### config.mk
export PLATFORM = asap7
export DESIGN_NAME = multicaster
export DESIGN_NICKNAME = d
export VERILOG_FILES = /design/src/rtl/multicaster.sv
export SDC_FILE = /design/constraint.sdc
export NUM_CORES = 1
export LEC_CHECK = 0
export BUFFER_PORTS_ARGS = -buffer_cell BUFx2_ASAP7_75t_R
export CORE_AREA = 1.5 1.5 31.2 28.5
export CORNER = BC
export CTS_CLUSTER_SIZE = 8
export DETAILED_ROUTE_END_ITERATION = 8
export DIE_AREA = 0 0 32.7 30
export GPL_TIMING_DRIVEN = 0
export PLACE_DENSITY = 0.64
export SYNTH_ARGS = -nofsm -noshare
export SYNTH_HDL_FRONTEND = slang
export SYNTH_SLANG_ARGS = --single-unit
### constraint.sdc
# times in ps, capacitances in fF
create_clock -name clk -period 520 [get_ports clk]
set_input_delay 52 -clock clk [delete_from_list [all_inputs] [get_ports clk]]
set_output_delay 52 -clock clk [all_outputs]
set_load 10 [all_outputs]
### src/rtl/multicaster.sv
// Column tag filter: matched bus beats -> FIFO -> PE (1-cycle latency); PE psum -> 1-entry slice -> bus.
// Backpressure via b_ready (full/flush/disabled) and p2m_ready; optional drop counter under MULTICASTER_DROP_CNT_EN.
module multicaster #(
  parameter int DATA_WIDTH = 16,
  parameter int NUM_COL    = 4,
  parameter int FIFO_DEPTH = 4,
  localparam int TAG_W     = $clog2(NUM_COL) + 1
) (
  input  logic                    clk,
  input  logic                    rst_n,
  input  logic [TAG_W-1:0]        ID,
  input  logic                    CASTER_EN,
  input  logic                    b_valid,
  output logic                    b_ready,
  input  logic [TAG_W-1:0]        b_tag,
  input  logic [DATA_WIDTH-1:0]   ifmap_data_B2M,
  input  logic [DATA_WIDTH-1:0]   fltr_data_B2M,
  input  logic [2*DATA_WIDTH-1:0] psum_data_B2M,
  input  logic [7:0]              kernel_size_in,
  input  logic                    flush,
  output logic                    flush_BUSY,
  output logic                    PE_EN,
  output logic                    m2p_valid,
  input  logic                    m2p_ready,
  output logic [DATA_WIDTH-1:0]   ifmap_data_M2P,
  output logic [DATA_WIDTH-1:0]   fltr_data_M2P,
  output logic [2*DATA_WIDTH-1:0] psum_data_M2P,
  output logic [7:0]              kernel_size,
  input  logic                    p2m_valid,
  output logic                    p2m_ready,
  input  logic [2*DATA_WIDTH-1:0] psum_data_P2M,
  output logic [2*DATA_WIDTH-1:0] psum_data_M2B,
  output logic                    m2b_valid,
  input  logic                    m2b_ready,
  output logic [15:0]             drop_cnt
);

  localparam int PTR_W = (FIFO_DEPTH > 1) ? $clog2(FIFO_DEPTH) : 1;
  localparam int CNT_W = $clog2(FIFO_DEPTH) + 1;

  typedef struct packed {
    logic [DATA_WIDTH-1:0]   ifmap;
    logic [DATA_WIDTH-1:0]   fltr;
    logic [2*DATA_WIDTH-1:0] psum;
  } beat_t;

  typedef enum logic [1:0] {
    DISABLED = 2'd0,
    RUN      = 2'd1,
    FLUSH    = 2'd2
  } state_t;

  state_t                  r_state;
  state_t                  w_state_nxt;
  beat_t                   r_mem [FIFO_DEPTH];
  beat_t                   r_last_head;
  beat_t                   w_head;
  beat_t                   w_beat_in;
  logic [PTR_W-1:0]        r_wr_ptr;
  logic [PTR_W-1:0]        r_rd_ptr;
  logic [CNT_W-1:0]        r_count;
  logic [7:0]              r_kernel_size;
  logic                    r_slice_vld;
  logic [2*DATA_WIDTH-1:0] r_slice_dat;
  logic                    w_fifo_empty;
  logic                    w_bus_xfer;
  logic                    w_match;
  logic                    w_push;
  logic                    w_pop;
  logic                    w_slice_ld;

  assign w_fifo_empty = (r_count == '0);
  assign b_ready      = (r_state == RUN) && CASTER_EN && (r_count < CNT_W'(FIFO_DEPTH));
  assign w_bus_xfer   = b_valid && b_ready;
  assign w_match      = (b_tag == ID) || b_tag[TAG_W-1];
  assign w_push       = w_bus_xfer && w_match;
  assign m2p_valid    = !w_fifo_empty;
  assign w_pop        = m2p_valid && m2p_ready;

  assign w_beat_in.ifmap = ifmap_data_B2M;
  assign w_beat_in.fltr  = fltr_data_B2M;
  assign w_beat_in.psum  = psum_data_B2M;

  // Once empty, outputs keep showing the last popped head rather than stale slots.
  assign w_head         = w_fifo_empty ? r_last_head : r_mem[r_rd_ptr];
  assign ifmap_data_M2P = w_head.ifmap;
  assign fltr_data_M2P  = w_head.fltr;
  assign psum_data_M2P  = w_head.psum;

  assign PE_EN       = (r_state != DISABLED);
  assign flush_BUSY  = (r_state == FLUSH);
  assign kernel_size = r_kernel_size;

  always_ff @(posedge clk or negedge rst_n) begin
    if (!rst_n) begin
      for (int i = 0; i < FIFO_DEPTH; i++) begin
        r_mem[i] <= '0;
      end
    end else if (w_push) begin
      r_mem[r_wr_ptr] <= w_beat_in;
    end
  end

  always_ff @(posedge clk or negedge rst_n) begin
    if (!rst_n) begin
      r_wr_ptr    <= '0;
      r_rd_ptr    <= '0;
      r_count     <= '0;
      r_last_head <= '0;
    end else begin
      if (w_push) begin
        r_wr_ptr <= r_wr_ptr + PTR_W'(1);
      end
      if (w_pop) begin
        r_rd_ptr    <= r_rd_ptr + PTR_W'(1);
        r_last_head <= r_mem[r_rd_ptr];
      end
      case ({w_push, w_pop})
        2'b10:   r_count <= r_count + CNT_W'(1);
        2'b01:   r_count <= r_count - CNT_W'(1);
        default: r_count <= r_count;
      endcase
    end
  end

  always_ff @(posedge clk or negedge rst_n) begin
    if (!rst_n) begin
      r_kernel_size <= '0;
    end else if (w_bus_xfer) begin
      r_kernel_size <= kernel_size_in;
    end
  end

  // Psum return slice: full throughput when the bus keeps m2b_ready high.
  assign p2m_ready     = !r_slice_vld || m2b_ready;
  assign w_slice_ld    = p2m_valid && p2m_ready;
  assign m2b_valid     = r_slice_vld;
  assign psum_data_M2B = r_slice_dat;

  always_ff @(posedge clk or negedge rst_n) begin
    if (!rst_n) begin
      r_slice_vld <= 1'b0;
      r_slice_dat <= '0;
    end else if (w_slice_ld) begin
      r_slice_vld <= 1'b1;
      r_slice_dat <= psum_data_P2M;
    end else if (m2b_ready) begin
      r_slice_vld <= 1'b0;
    end
  end

  always_ff @(posedge clk or negedge rst_n) begin
    if (!rst_n) begin
      r_state <= DISABLED;
    end else begin
      r_state <= w_state_nxt;
    end
  end

  always_comb begin
    w_state_nxt = r_state;
    case (r_state)
      DISABLED: begin
        if (CASTER_EN) w_state_nxt = RUN;
      end
      RUN: begin
        if (flush) begin
          w_state_nxt = FLUSH;
        end else if (!CASTER_EN && w_fifo_empty) begin
          w_state_nxt = DISABLED;
        end
      end
      FLUSH: begin
        if (w_fifo_empty && !r_slice_vld) begin
          w_state_nxt = CASTER_EN ? RUN : DISABLED;
        end
      end
      default: w_state_nxt = DISABLED;
    endcase
  end

`ifdef MULTICASTER_DROP_CNT_EN
  logic [15:0] r_drop_cnt;

  always_ff @(posedge clk or negedge rst_n) begin
    if (!rst_n) begin
      r_drop_cnt <= '0;
    end else if (w_bus_xfer && !w_match && (r_drop_cnt != 16'hFFFF)) begin
      r_drop_cnt <= r_drop_cnt + 16'd1;
    end
  end

  assign drop_cnt = r_drop_cnt;
`else
  assign drop_cnt = '0;
`endif

endmodule

==> results by group, run 1 <==
Clock network
  – Maximum clock path buffer count: 3
  – CTS HTree Levels: 2
  – CTS tree: done
  – Post-CTS Resized: 0
  – Number of clock buffers inserted by TritonCTS: 52
  – Worst-path clk slew: between 8 and 9 ps
  – Post CTS Setup Buffer Count: 0
  – CTS Root Cell: BUFx8
  – Clock Sinks: between 300 and 400
  – Clk Latency, worst-skew pair: 76 ps
  – Post-CTS Hold Buffers: about 140

Setup path
  – Reg-to-reg slack, setup: roughly 260 ps
  – Max incr delay on CP: 56 ps
  – Setup CP Type: register to output port
  – Critical path buffers and inverters: 3
  – Slowest stage cell, crit path: DFFASRHQNx1
  – R2R Path End: r_mem[226]
  – R2r startpoint: r_state[0]
  – Most Frequent Cell on Critical Path: BUFx2
  – Worst Path Required: approximately 470 ps
  – Worst-path maximum fanout: 10
  – Startpoint types: register
  – CP arrival: 307 ps
  – Cell count of the worst reg-to-reg path: 7
  – Top delay family on crit path: buffers and inverters
  – Crit. End Element: output port
  – Worst-path cell chain: AND3x1 -> BUFx2 -> BUFx2 -> NAND2x1 -> OA21x2 -> BUFx2

STA
  – RSZ-0062 raised after global routing: false
  – Normalized max-slew margin: 0.188
  – Slew Viols, Final: 0
  – Crit share post-route: 0.690
  – Min Tclk post-route: approximately 360 ps
  – Tightest Pin Transition: roughly 260 ps
  – Final setup fails: 0
  – F_max: 2790 MHz
  – Final hold violations: 0
  – Final Skew: slightly above 8 ps

Placed design
  – Placer Congestion: roughly 0.57
  – Placed cells: roughly 2.7k
  – Port-buffer cells: between 200 and 250
  – Hpwl dp: around 5000 µm

Synthesis
  – Post-synthesis sequential area ratio: 0.509
  – Yosys warning total: 1
  – Largest area contributor in the netlist: DFFASRHQNx1
  – Cell count after synthesis: ~1.9k
  – Avg Inst Size Synth: 0.149 µm²
  – Synth area leaders: DFFASRHQNx1 (51%), NAND2x1 (12%), OAI21x1 (8.2%)
  – Distinct cells, synth: 28
  – Top-area cell type share of the netlist area: 0.509
  – Synthesized area: approximately 280 µm²
  – Yosys reg bits: 370

Pwr
  – Sw frac: 0.413
  – P_int: 0.00405 W
  – Net switching power: between 0.002 and 0.003 W
  – P_leak: around 190 nW
  – PD cells: approximately 20000 mW/mm²
  – Clock Power Share: 0.199
  – Comb power frac: 0.498
  – Seq pwr share: 0.303
  – Peak VDD IR: 0.00574 V

Global routing
  – Vias in the first global route: roughly 18k
  – Tot GR Track Use: 0.0853
  – First-pass GRT wire length: approximately 11000 µm
  – Largest net degree at the start of global routing: between 100 and 150
  – GR Overflow Total: 0

Route
  – Via density: 6.88
  – Final ANT Viol Nets: 0
  – Via Count: around 20k
  – DRC viols: 0
  – Drt pass-1 iters: 4
  – WL/cell: 2.42 µm
  – Starting DRT DRC Count: roughly 350
  – WL final: ~7100 µm

Outcome
  – Status: complete, no violations

Finish
  – Most frequent cells in the layout: BUFx2 (478), NAND2x1 (390), DFFASRHQNx1 (370), TIEHIx1 (370), OAI21x1 (193)
  – Net count, final: approximately 2.8k
  – Commonest non-fill, non-tap cell in the layout: BUFx2
  – Share of layout cells above drive strength 1: 0.347
  – Synth-to-layout area growth: 25.1%
  – Post-layout util: 0.435
  – Count of non-filler cells in the finished layout: between 2k and 3k
  – ANT cells: 0

Worst hold path
  – Hold path endpoint: r_mem[165]
  – Hold Path Stages: 3
  – Hold Crit Start: fltr_data_B2M[5]
  – Hold WC Path Type: primary input to register

Floorplan
  – IO Count: around 240
  – Core area: slightly below 800 µm²
  – Die width: about 33 µm
  – FP Rows: 99
  – Die area: slightly below 0.001 mm²
  – Die Y: 30 µm
  – Initial Util: 0.348

Flow run
  – MaxCap Viol Count: 0
-- worst max-delay path by stage --
stage | startpoint | endpoint | slack (ps) | cells after the start
global placement | rst_n | r_last_head[17] | -46 | 1
detailed placement | r_count[2] | psum_data_M2P[11] | 237 | 6
CTS | r_count[2] | psum_data_M2P[11] | 155 | 6
finish | r_count[2] | psum_data_M2P[10] | 161 | 6
global route | r_count[2] | psum_data_M2P[10] | 144 | 6
floorplan | r_rd_ptr[0] | psum_data_M2P[2] | 290 | 6
-- cells in the mapped netlist --
| cell type | number |
|---|---|
| AOI22x1 | 1 |
| OAI21x1 | 193 |
| OR2x2 | 65 |
| BUFx4f | 2 |
| OA21x2 | 192 |
| AND4x1 | 4 |
| INVx2 | 1 |
| NOR2x1 | 96 |
| AND3x1 | 6 |
| NAND2x1 | 390 |
| AO22x1 | 1 |
| XOR2x2 | 2 |
| BUFx3 | 27 |
| TIELOx1 | 1 |
| AND5x1 | 1 |
| TIEHIx1 | 1 |
| OR3x1 | 1 |
| INVx1 | 117 |
| XNOR2x2 | 9 |
| AO21x1 | 172 |
| DFFASRHQNx1 | 370 |
| OA211x2 | 64 |
| OR4x1 | 3 |
| BUFx6f | 14 |
| AO31x2 | 1 |
| BUFx2 | 108 |
| AND2x2 | 10 |
| OA31x2 | 1 |
-- power groups by stage --
stage	Combinational, W	Sequential, W	Clock, W
after CTS	0.00346	0.00209	0.00138
after global routing	0.00358	0.00211	0.00143
after detailed placement	0.00343	0.00210	0
after floorplan	0.00282	0.00207	0
after global placement	0.00340	0.00213	0
final	0.00343	0.00209	0.00137
-- per-stage QoR --
| step | power, W | hold slack [ps] | cell area [µm²] | setup slack [ps] | TNS (ps) |
|---|---|---|---|---|---|
| 2_1_floorplan | 0.00489 | 35.1 | 292 | 290 | 0 |
| 3_3_place_gp | 0.00553 | 37.8 | 316 | -46.2 | -4891 |
| 3_5_place_dp | 0.00553 | 38.1 | 318 | 237 | 0 |
| 4_1_cts | 0.00693 | 0.386 | 345 | 155 | 0 |
| 5_1_grt | 0.00712 | 2.28 | 345 | 144 | 0 |
| 6_report | 0.00689 | 5.46 | 345 | 161 | 0 |
-- flip-flops by register name (all words and copies together), names as in the netlist --
signal and flops:
kernel_size 8, m2b_valid 1, psum_data_M2B 32, r_count 3, r_last_head 64, r_mem 256, r_rd_ptr 2, r_state 2
r_wr_ptr 2
-- final cells by class --
type	count	area (µm²)
clock inverters	3	0.394
inverters	118	5.18
tie cells	386	16.9
multi-input cells	1212	118
plain buffers	151	12.5
fillers	3853	448
repair buffers	374	28.5
clock buffers	53	16.3
well taps	248	7.23
flip-flops and latches	370	140
-- tightest hold or removal path, stage by stage --
cell and delay [ps]:
BUFx2 11, BUFx2 16, AO21x1 16
-- metal layers --
layer  vias up  global-route usage  wire length, µm
M4         213              0.0305              847
M5           0              0.0221              263
M6           0                   0                0
M2       11300               0.204             2710
M3        1275               0.164             3240
M7           -                   0                0
M1        7243                   -                -
-- kinds of logic after synthesis --
| group | Yosys count | synth area share |
|---|---|---|
| AOI/OAI and AO/OA | 625 | 0.237 |
| and+or+nand+nor | 576 | 0.183 |
| other | 2 | 0.000317 |
| xor gates and xnor gates | 11 | 0.00640 |
| buffers and inverters | 269 | 0.0642 |
| DFF | 370 | 0.509 |
(Power assumes the default switching activity.)
==> run 2: changes to the inputs <==
clock period = 340 ps   (was 520 ps; I/O delays follow)
==> run 2 against run 1 <==
  * Clock power grew 53%
  * Core utilization grew 2.1 points
  * Cell area grew 4.8%
  * Count of clock-buffer cells in the layout unchanged
  * Final cell count is 7.8% higher
  * Critical path type unchanged
  * Total power rose by 55%
  * Largest cell class unchanged
  * Sequential share of layout area down 1.9 points
  * Die area unchanged
==> results by group, run 2 (synthesized netlist as in run 1, its figures left out) <==
Outcome
  – Status: complete, no violations

Setup path
  – CP arrival: 295 ps (-12 ps)
  – Most Frequent Cell on Critical Path: BUFx2
  – Worst Path Required: 306 ps (-162 ps)
  – Crit. End Element: output port
  – R2R Path End: r_mem[245]
  – R2r startpoint: r_state[0]
  – Reg-to-reg slack, setup: 69 ps (-188 ps)
  – Startpoint types: register
  – Worst-path cell chain: INVx1 -> BUFx2 -> BUFx2 -> OAI21x1 -> AO21x1 -> OA21x2 -> BUFx2
  – Max incr delay on CP: 47 ps (-9 ps)
  – Setup CP Type: register to output port
  – Slowest stage cell, crit path: DFFASRHQNx1
  – Cell count of the worst reg-to-reg path: 8 (+1)
  – Worst-path maximum fanout: 10 (unchanged)

STA
  – Fin worst setup slack: 10.9 ps (-150 ps)
  – RSZ-0062 raised after global routing: true
  – Final hold violations: 0 (unchanged)
  – Min Tclk post-route: ~330 ps
  – Slew Viols, Final: 0 (unchanged)
  – Normalized max-slew margin: 0.183 (-0.00559)
  – Crit share post-route: 0.968
  – Final Skew: 7.94 ps (-0.120 ps)
  – F_max: 3040 MHz
  – Min Hold Slack: 3.55 ps (-1.91 ps)
  – Final setup fails: 0 (unchanged)
  – Tightest Pin Transition: 261 ps (+1.79 ps)

Placed design
  – Port-buffer cells: 227 (unchanged)
  – Placed cells: 2715 (unchanged)
  – Hpwl dp: 4950 µm (unchanged)
  – Placer Congestion: 0.569 (unchanged)
  – DP Worst Slack: 75.1 ps (-162 ps)

Finish
  – Register area: 140 µm² (unchanged)
  – Net count, final: 3010 (+8.2%)
  – Synth-to-layout area growth: 31.1%
  – ANT cells: 0 (unchanged)
  – Most frequent cells in the layout: BUFx2 (695), NAND2x1 (390), DFFASRHQNx1 (370), TIEHIx1 (370), OAI21x1 (193)
  – Multi-input logic area: 118 µm² (unchanged)
  – FILL cells: 3868 (+0.39%)
  – Max reg flops: 256 (unchanged)
  – Post-layout util: 0.456 (+0.0211)
  – Count of non-filler cells in the finished layout: 3142 (+7.8%)
  – Share of layout cells above drive strength 1: 0.398 (+0.0512)
  – Commonest non-fill, non-tap cell in the layout: BUFx2
  – Top reg by flops: r_mem

Worst hold path
  – Hold path endpoint: r_mem[63]
  – Hold Path Stages: 5 (+2)
  – Hold Crit Start: ifmap_data_B2M[15]
  – Hold WC Path Type: primary input to register

Route
  – DRC viols: 0 (unchanged)
  – Via Count: 21.1k (+5.3%)
  – Drt pass-1 iters: 4 (unchanged)
  – M2 wire length: 2750 µm (+1.7%)
  – WL M4: 851 µm (+0.47%)
  – M3 wire length: 3440 µm (+6.1%)
  – Starting DRT DRC Count: 389 (+9.9%)
  – WL final: 7280 µm (+3.2%)
  – Final ANT Viol Nets: 0 (unchanged)
  – Via density: 6.72 (-2.3%)
  – WL/cell: 2.32 µm (-4.3%)

Global routing
  – Largest net degree at the start of global routing: 121 (unchanged)
  – First-pass GRT wire length: 11000 µm (+3.7%)
  – Tot GR Track Use: 0.0879 (+0.00261)
  – Vias in the first global route: 19.8k (+6.9%)
  – GR Overflow Total: 0 (unchanged)

Clock network
  – Post CTS Setup Buffer Count: 0 (unchanged)
  – CTS tree: done
  – CTS Root Cell: BUFx8
  – Worst-path clk slew: 8 ps (about the same)
  – Clk Latency, worst-skew pair: 76 ps (about the same)
  – Maximum clock path buffer count: 3 (unchanged)
  – CTS HTree Levels: 2 (unchanged)
  – Clock Sinks: 370 (unchanged)
  – Number of clock buffers inserted by TritonCTS: 52 (unchanged)

Floorplan
  – Die Y: 30 µm (unchanged)
  – Core area: 792 µm² (unchanged)
  – IO Count: 244 (unchanged)
  – Initial Util: 0.348 (unchanged)
  – Die width: 32.7 µm (unchanged)
  – FP Rows: 99 (unchanged)
  – Die area: 981 µm² (unchanged)

Pwr
  – Peak VDD IR: 0.00899 V (+57%)
  – P_leak: 199 nW (+6.9%)
  – PD cells: 29500 mW/mm² (+48%)

Flow run
  – MaxCap Viol Count: 0 (unchanged)
[run 2: cell types whose count changed in the layout (fill, tap and decap cells not counted), sizes merged]
cell / before / now
BUF: 578 / 805
[run 2: through the flow]
step	power (W)	setup TNS [ps]	cell area (µm²)
after floorplan	0.00747	0	292
after global placement	0.00846	-63042	316
after detailed placement	0.00846	0	318
after CTS	0.0107	0	361
after global routing	0.0110	-33.1	362
final	0.0107	0	362
[run 2: how the worst max path moves through the flow]
stage	start	to	slack (ps)	cells after the start
after detailed placement	r_count[2]	psum_data_M2P[11]	75	6
after global routing	r_rd_ptr[0]	psum_data_M2P[26]	-3	7
after floorplan	r_count[2]	r_last_head[53]	118	6
after global placement	rst_n	r_last_head[17]	-208	1
after CTS	r_rd_ptr[0]	psum_data_M2P[5]	1	7
final	r_rd_ptr[0]	ifmap_data_M2P[9]	11	7
[run 2: report_power, final]
| group | switching (W) | internal, W |
|---|---|---|
| logic | 0.00310 | 0.00227 |
| clock network | 0.000732 | 0.00137 |
| registers | 0.000555 | 0.00264 |
| total | 0.00439 | 0.00628 |
[run 2: metal layers]
| layer | up-vias | part of all wire | global-route usage |
|---|---|---|---|
| M1 | 7697 | - | - |
| M2 | 11900 | 0.38 | 0.208 |
| M3 | 1285 | 0.47 | 0.173 |
| M4 | 197 | 0.12 | 0.0298 |
| M5 | 0 | 0.032 | 0.0202 |
| M6 | 0 | 0 | 0 |
| M7 | - | 0 | 0 |
[run 2: worst max-delay path: cells and delay by family, from the launching register on]
| kind | cells | cell delay [ps] |
|---|---|---|
| buffers and inverters | 4 | 113 |
| AO/OA/AOI/OAI | 3 | 51 |
| flip-flops | 1 | 47 |
[run 2: area by class of cell]
class	instances	area share
flip-flops and latches	370	0.388
multi-input cells	1212	0.325
repair buffers	601	0.125
tie cells	386	0.0467
clock buffers	53	0.0450
plain buffers	151	0.0350
well taps	248	0.0200
inverters	118	0.0143
clock inverters	3	0.00109
[run 2: timing repair]
item	4_1_cts	5_1_grt
endpoints found under the setup margin	43	38
resized for setup	4	6
hold buffers	370	1
gates cloned	0	0
hold endpoints to repair	343	2
==> run 3: changes to the inputs <==
PLACE_DENSITY = 0.55   (was 0.64)
==> run 3 against run 2 <==
  * The run now ends with max-slew violations unresolved
  * Worst setup slack gained 1.7 ps
  * Clock power is essentially flat
  * Critical path depth is the same
  * Fmax grew 0.53%
  * First-iteration DRC count grew 7.7%
  * Final cell count shrank 0.86%
  * Total power shrank 0.23%
  * Worst hold slack lost 1.7 ps
  * Sequential share of layout area grew 0.22 points
  * Die area is the same
  * Register-to-register slack gained 4 ps
  * Wire length grew 2.9%
==> results by group, run 3 (synthesized netlist as in run 1, its figures left out) <==
Finish
  – Share of layout cells above drive strength 1: 0.393 (-0.00567)
  – ANT cells: 0 (unchanged)
  – Most frequent cells in the layout: BUFx2 (665), NAND2x1 (390), DFFASRHQNx1 (370), TIEHIx1 (370), OAI21x1 (193)
  – Net count, final: 2985 (-0.83%)
  – Synth-to-layout area growth: 30.4%
  – Max reg flops: 256 (unchanged)
  – Top reg by flops: r_mem
  – Commonest non-fill, non-tap cell in the layout: BUFx2
  – Post-layout util: 0.454 (-0.00258)
  – Final design instance area without fill: 359 µm² (-0.56%)
  – Count of non-filler cells in the finished layout: 3115 (-0.86%)

Setup path
  – Max incr delay on CP: 46 ps (about the same)
  – Worst-path maximum fanout: 10 (unchanged)
  – Crit. End Element: output port
  – WP depth: 7 (unchanged)
  – CP arrival: 293 ps (-2 ps)
  – Startpoint types: register
  – Worst Path Required: 306 ps (about the same)
  – Most Frequent Cell on Critical Path: BUFx2
  – Cell count of the worst reg-to-reg path: 8 (unchanged)
  – Critical path buffers and inverters: 3 (-1)
  – Top delay family on crit path: buffers and inverters
  – Slowest stage cell, crit path: DFFASRHQNx1
  – Setup CP Type: register to output port
  – Worst-path cell chain: BUFx2 -> BUFx2 -> NAND2x1 -> OA211x2 -> AO21x1 -> OA21x2 -> BUFx2

STA
  – Slew Viols, Final: 35 (+35)
  – Normalized max-slew margin: -0.0952 (-0.278)
  – Tightest Pin Transition: 350 ps (+89.0 ps)
  – RSZ-0062 raised after global routing: true
  – Min Tclk post-route: 327 ps (-1.72 ps)
  – Setup TNS: 0 ps (unchanged)
  – Final setup fails: 0 (unchanged)
  – Final Skew: 7.54 ps (-0.395 ps)
  – Crit share post-route: 0.963 (-0.00507)
  – F_max: 3050 MHz (+0.53%)
  – Final hold violations: 0 (unchanged)

Global routing
  – First-pass GRT wire length: 11300 µm (+2.0%)
  – GR Overflow Total: 0 (unchanged)
  – Tot GR Track Use: 0.0901 (+0.00220)
  – Vias in the first global route: 19.6k (-0.82%)
  – Largest net degree at the start of global routing: 108 (-11%)

Placed design
  – Hpwl dp: 5110 µm (+3.1%)
  – Placed cells: 2716 (+0.037%)
  – Port-buffer cells: 227 (unchanged)
  – Placed Area: 318 µm² (about the same)
  – Placer Congestion: 0.566 (-0.54%)

Outcome
  – Failing checks: max-slew violations
  – Status: complete, but fails checks

Clock network
  – Maximum clock path buffer count: 3 (unchanged)
  – CTS Root Cell: BUFx8
  – Clock Sinks: 370 (unchanged)
  – CTS HTree Levels: 2 (unchanged)
  – Worst-path clk slew: 8 ps (about the same)
  – Post CTS Setup Buffer Count: 0 (unchanged)
  – Number of clock buffers inserted by TritonCTS: 52 (unchanged)
  – CTS tree: done
  – Clk Latency, worst-skew pair: 75 ps (about the same)

Floorplan
  – Initial Util: 0.348 (unchanged)
  – Die Y: 30 µm (unchanged)
  – Die width: 32.7 µm (unchanged)
  – Die area: 981 µm² (unchanged)
  – Core area: 792 µm² (unchanged)
  – FP Rows: 99 (unchanged)
  – IO Count: 244 (unchanged)

Pwr
  – P_leak: 197 nW (-0.92%)
  – Peak VDD IR: 0.00878 V (-2.3%)
  – Overall power: 0.0106 W (-0.23%)
  – PD cells: 29600 mW/mm² (+0.33%)

Route
  – Starting DRT DRC Count: 419 (+7.7%)
  – Via Count: 21.2k (+0.22%)
  – WL/cell: 2.40 µm (+3.8%)
  – Final ANT Viol Nets: 0 (unchanged)
  – Via density: 6.79 (+1.1%)
  – Drt pass-1 iters: 4 (unchanged)
  – DRC viols: 0 (unchanged)
  – WL final: 7490 µm (+2.9%)

Flow run
  – MaxCap Viol Count: 0 (unchanged)

Worst hold path
  – Hold WC Path Type: primary input to register
  – Hold Path Stages: 5 (unchanged)
run 3: cell types whose count changed in the layout (fill, tap and decap cells not counted), sizes merged:
cell,previous run,this run
BUF,805,780
INV,121,119
run 3: per-stage QoR:
stage               setup WS, ps  hold slack (ps)
floorplan                    118             17.1
global placement            -216             37.8
detailed placement          80.5             38.1
CTS                       -0.530          0.00699
global route              -0.290            0.338
finish                      12.6             1.81
run 3: final timing paths:
check                                  startpoint                 to  slack (ps)
worst max-delay path                  r_rd_ptr[0]  psum_data_M2P[30]          13
worst min-delay path            ifmap_data_B2M[7]          r_mem[55]           2
worst max register to register         r_state[0]         r_mem[206]          73
worst min register to register           r_mem[5]           r_mem[5]          38
max in group asynchronous                   rst_n  psum_data_M2B[12]         154
min in group asynchronous                   rst_n         r_mem[169]          13
run 3: per-layer routing:
metal,part of all wire,routed length (µm),vias up,global-route usage
M6,0,0,0,0
M1,-,-,7645,-
M5,0.032,239,0,0.0203
M2,0.39,2960,12100,0.215
M7,0,0,-,0
M3,0.48,3560,1202,0.179
M4,0.098,734,209,0.0275
run 3: worst reg2reg max path, stage by stage, from the launching register on:
cell and delay, ps:
DFFASRHQNx1 52, INVx1 25, AND5x1 42, AND4x1 34, BUFx2 34, BUFx3 32, NAND2x1 11, BUFx2 16
OAI21x1 5
run 3: cell type report:
| type | instances | area (µm²) |
|---|---|---|
| fill | 4018 | 433 |
| sequential | 370 | 140 |
| multi-input combinational | 1212 | 118 |
| timing repair buffer | 576 | 43.2 |
| tie | 386 | 16.9 |
| clock buffer | 53 | 16.3 |
| buffer | 151 | 12.7 |
| tap | 248 | 7.23 |
| inverter | 118 | 5.18 |
| clock inverter | 1 | 0.102 |
run 3: where the power goes:
group | leakage [nW] | switching [W] | internal (W)
registers | 46.2 | 0.000551 | 0.00264
clock network | 16.5 | 0.000716 | 0.00136
logic | 135 | 0.00311 | 0.00227
total | 197 | 0.00438 | 0.00626
run 3: timing repair:
| item | 4_1_cts | 5_1_grt |
|---|---|---|
| endpoints found under the setup margin | 3 | 59 |
| resized for setup | 0 | 14 |
| hold endpoints to repair | 354 | 0 |
| hold buffers | 345 | 0 |
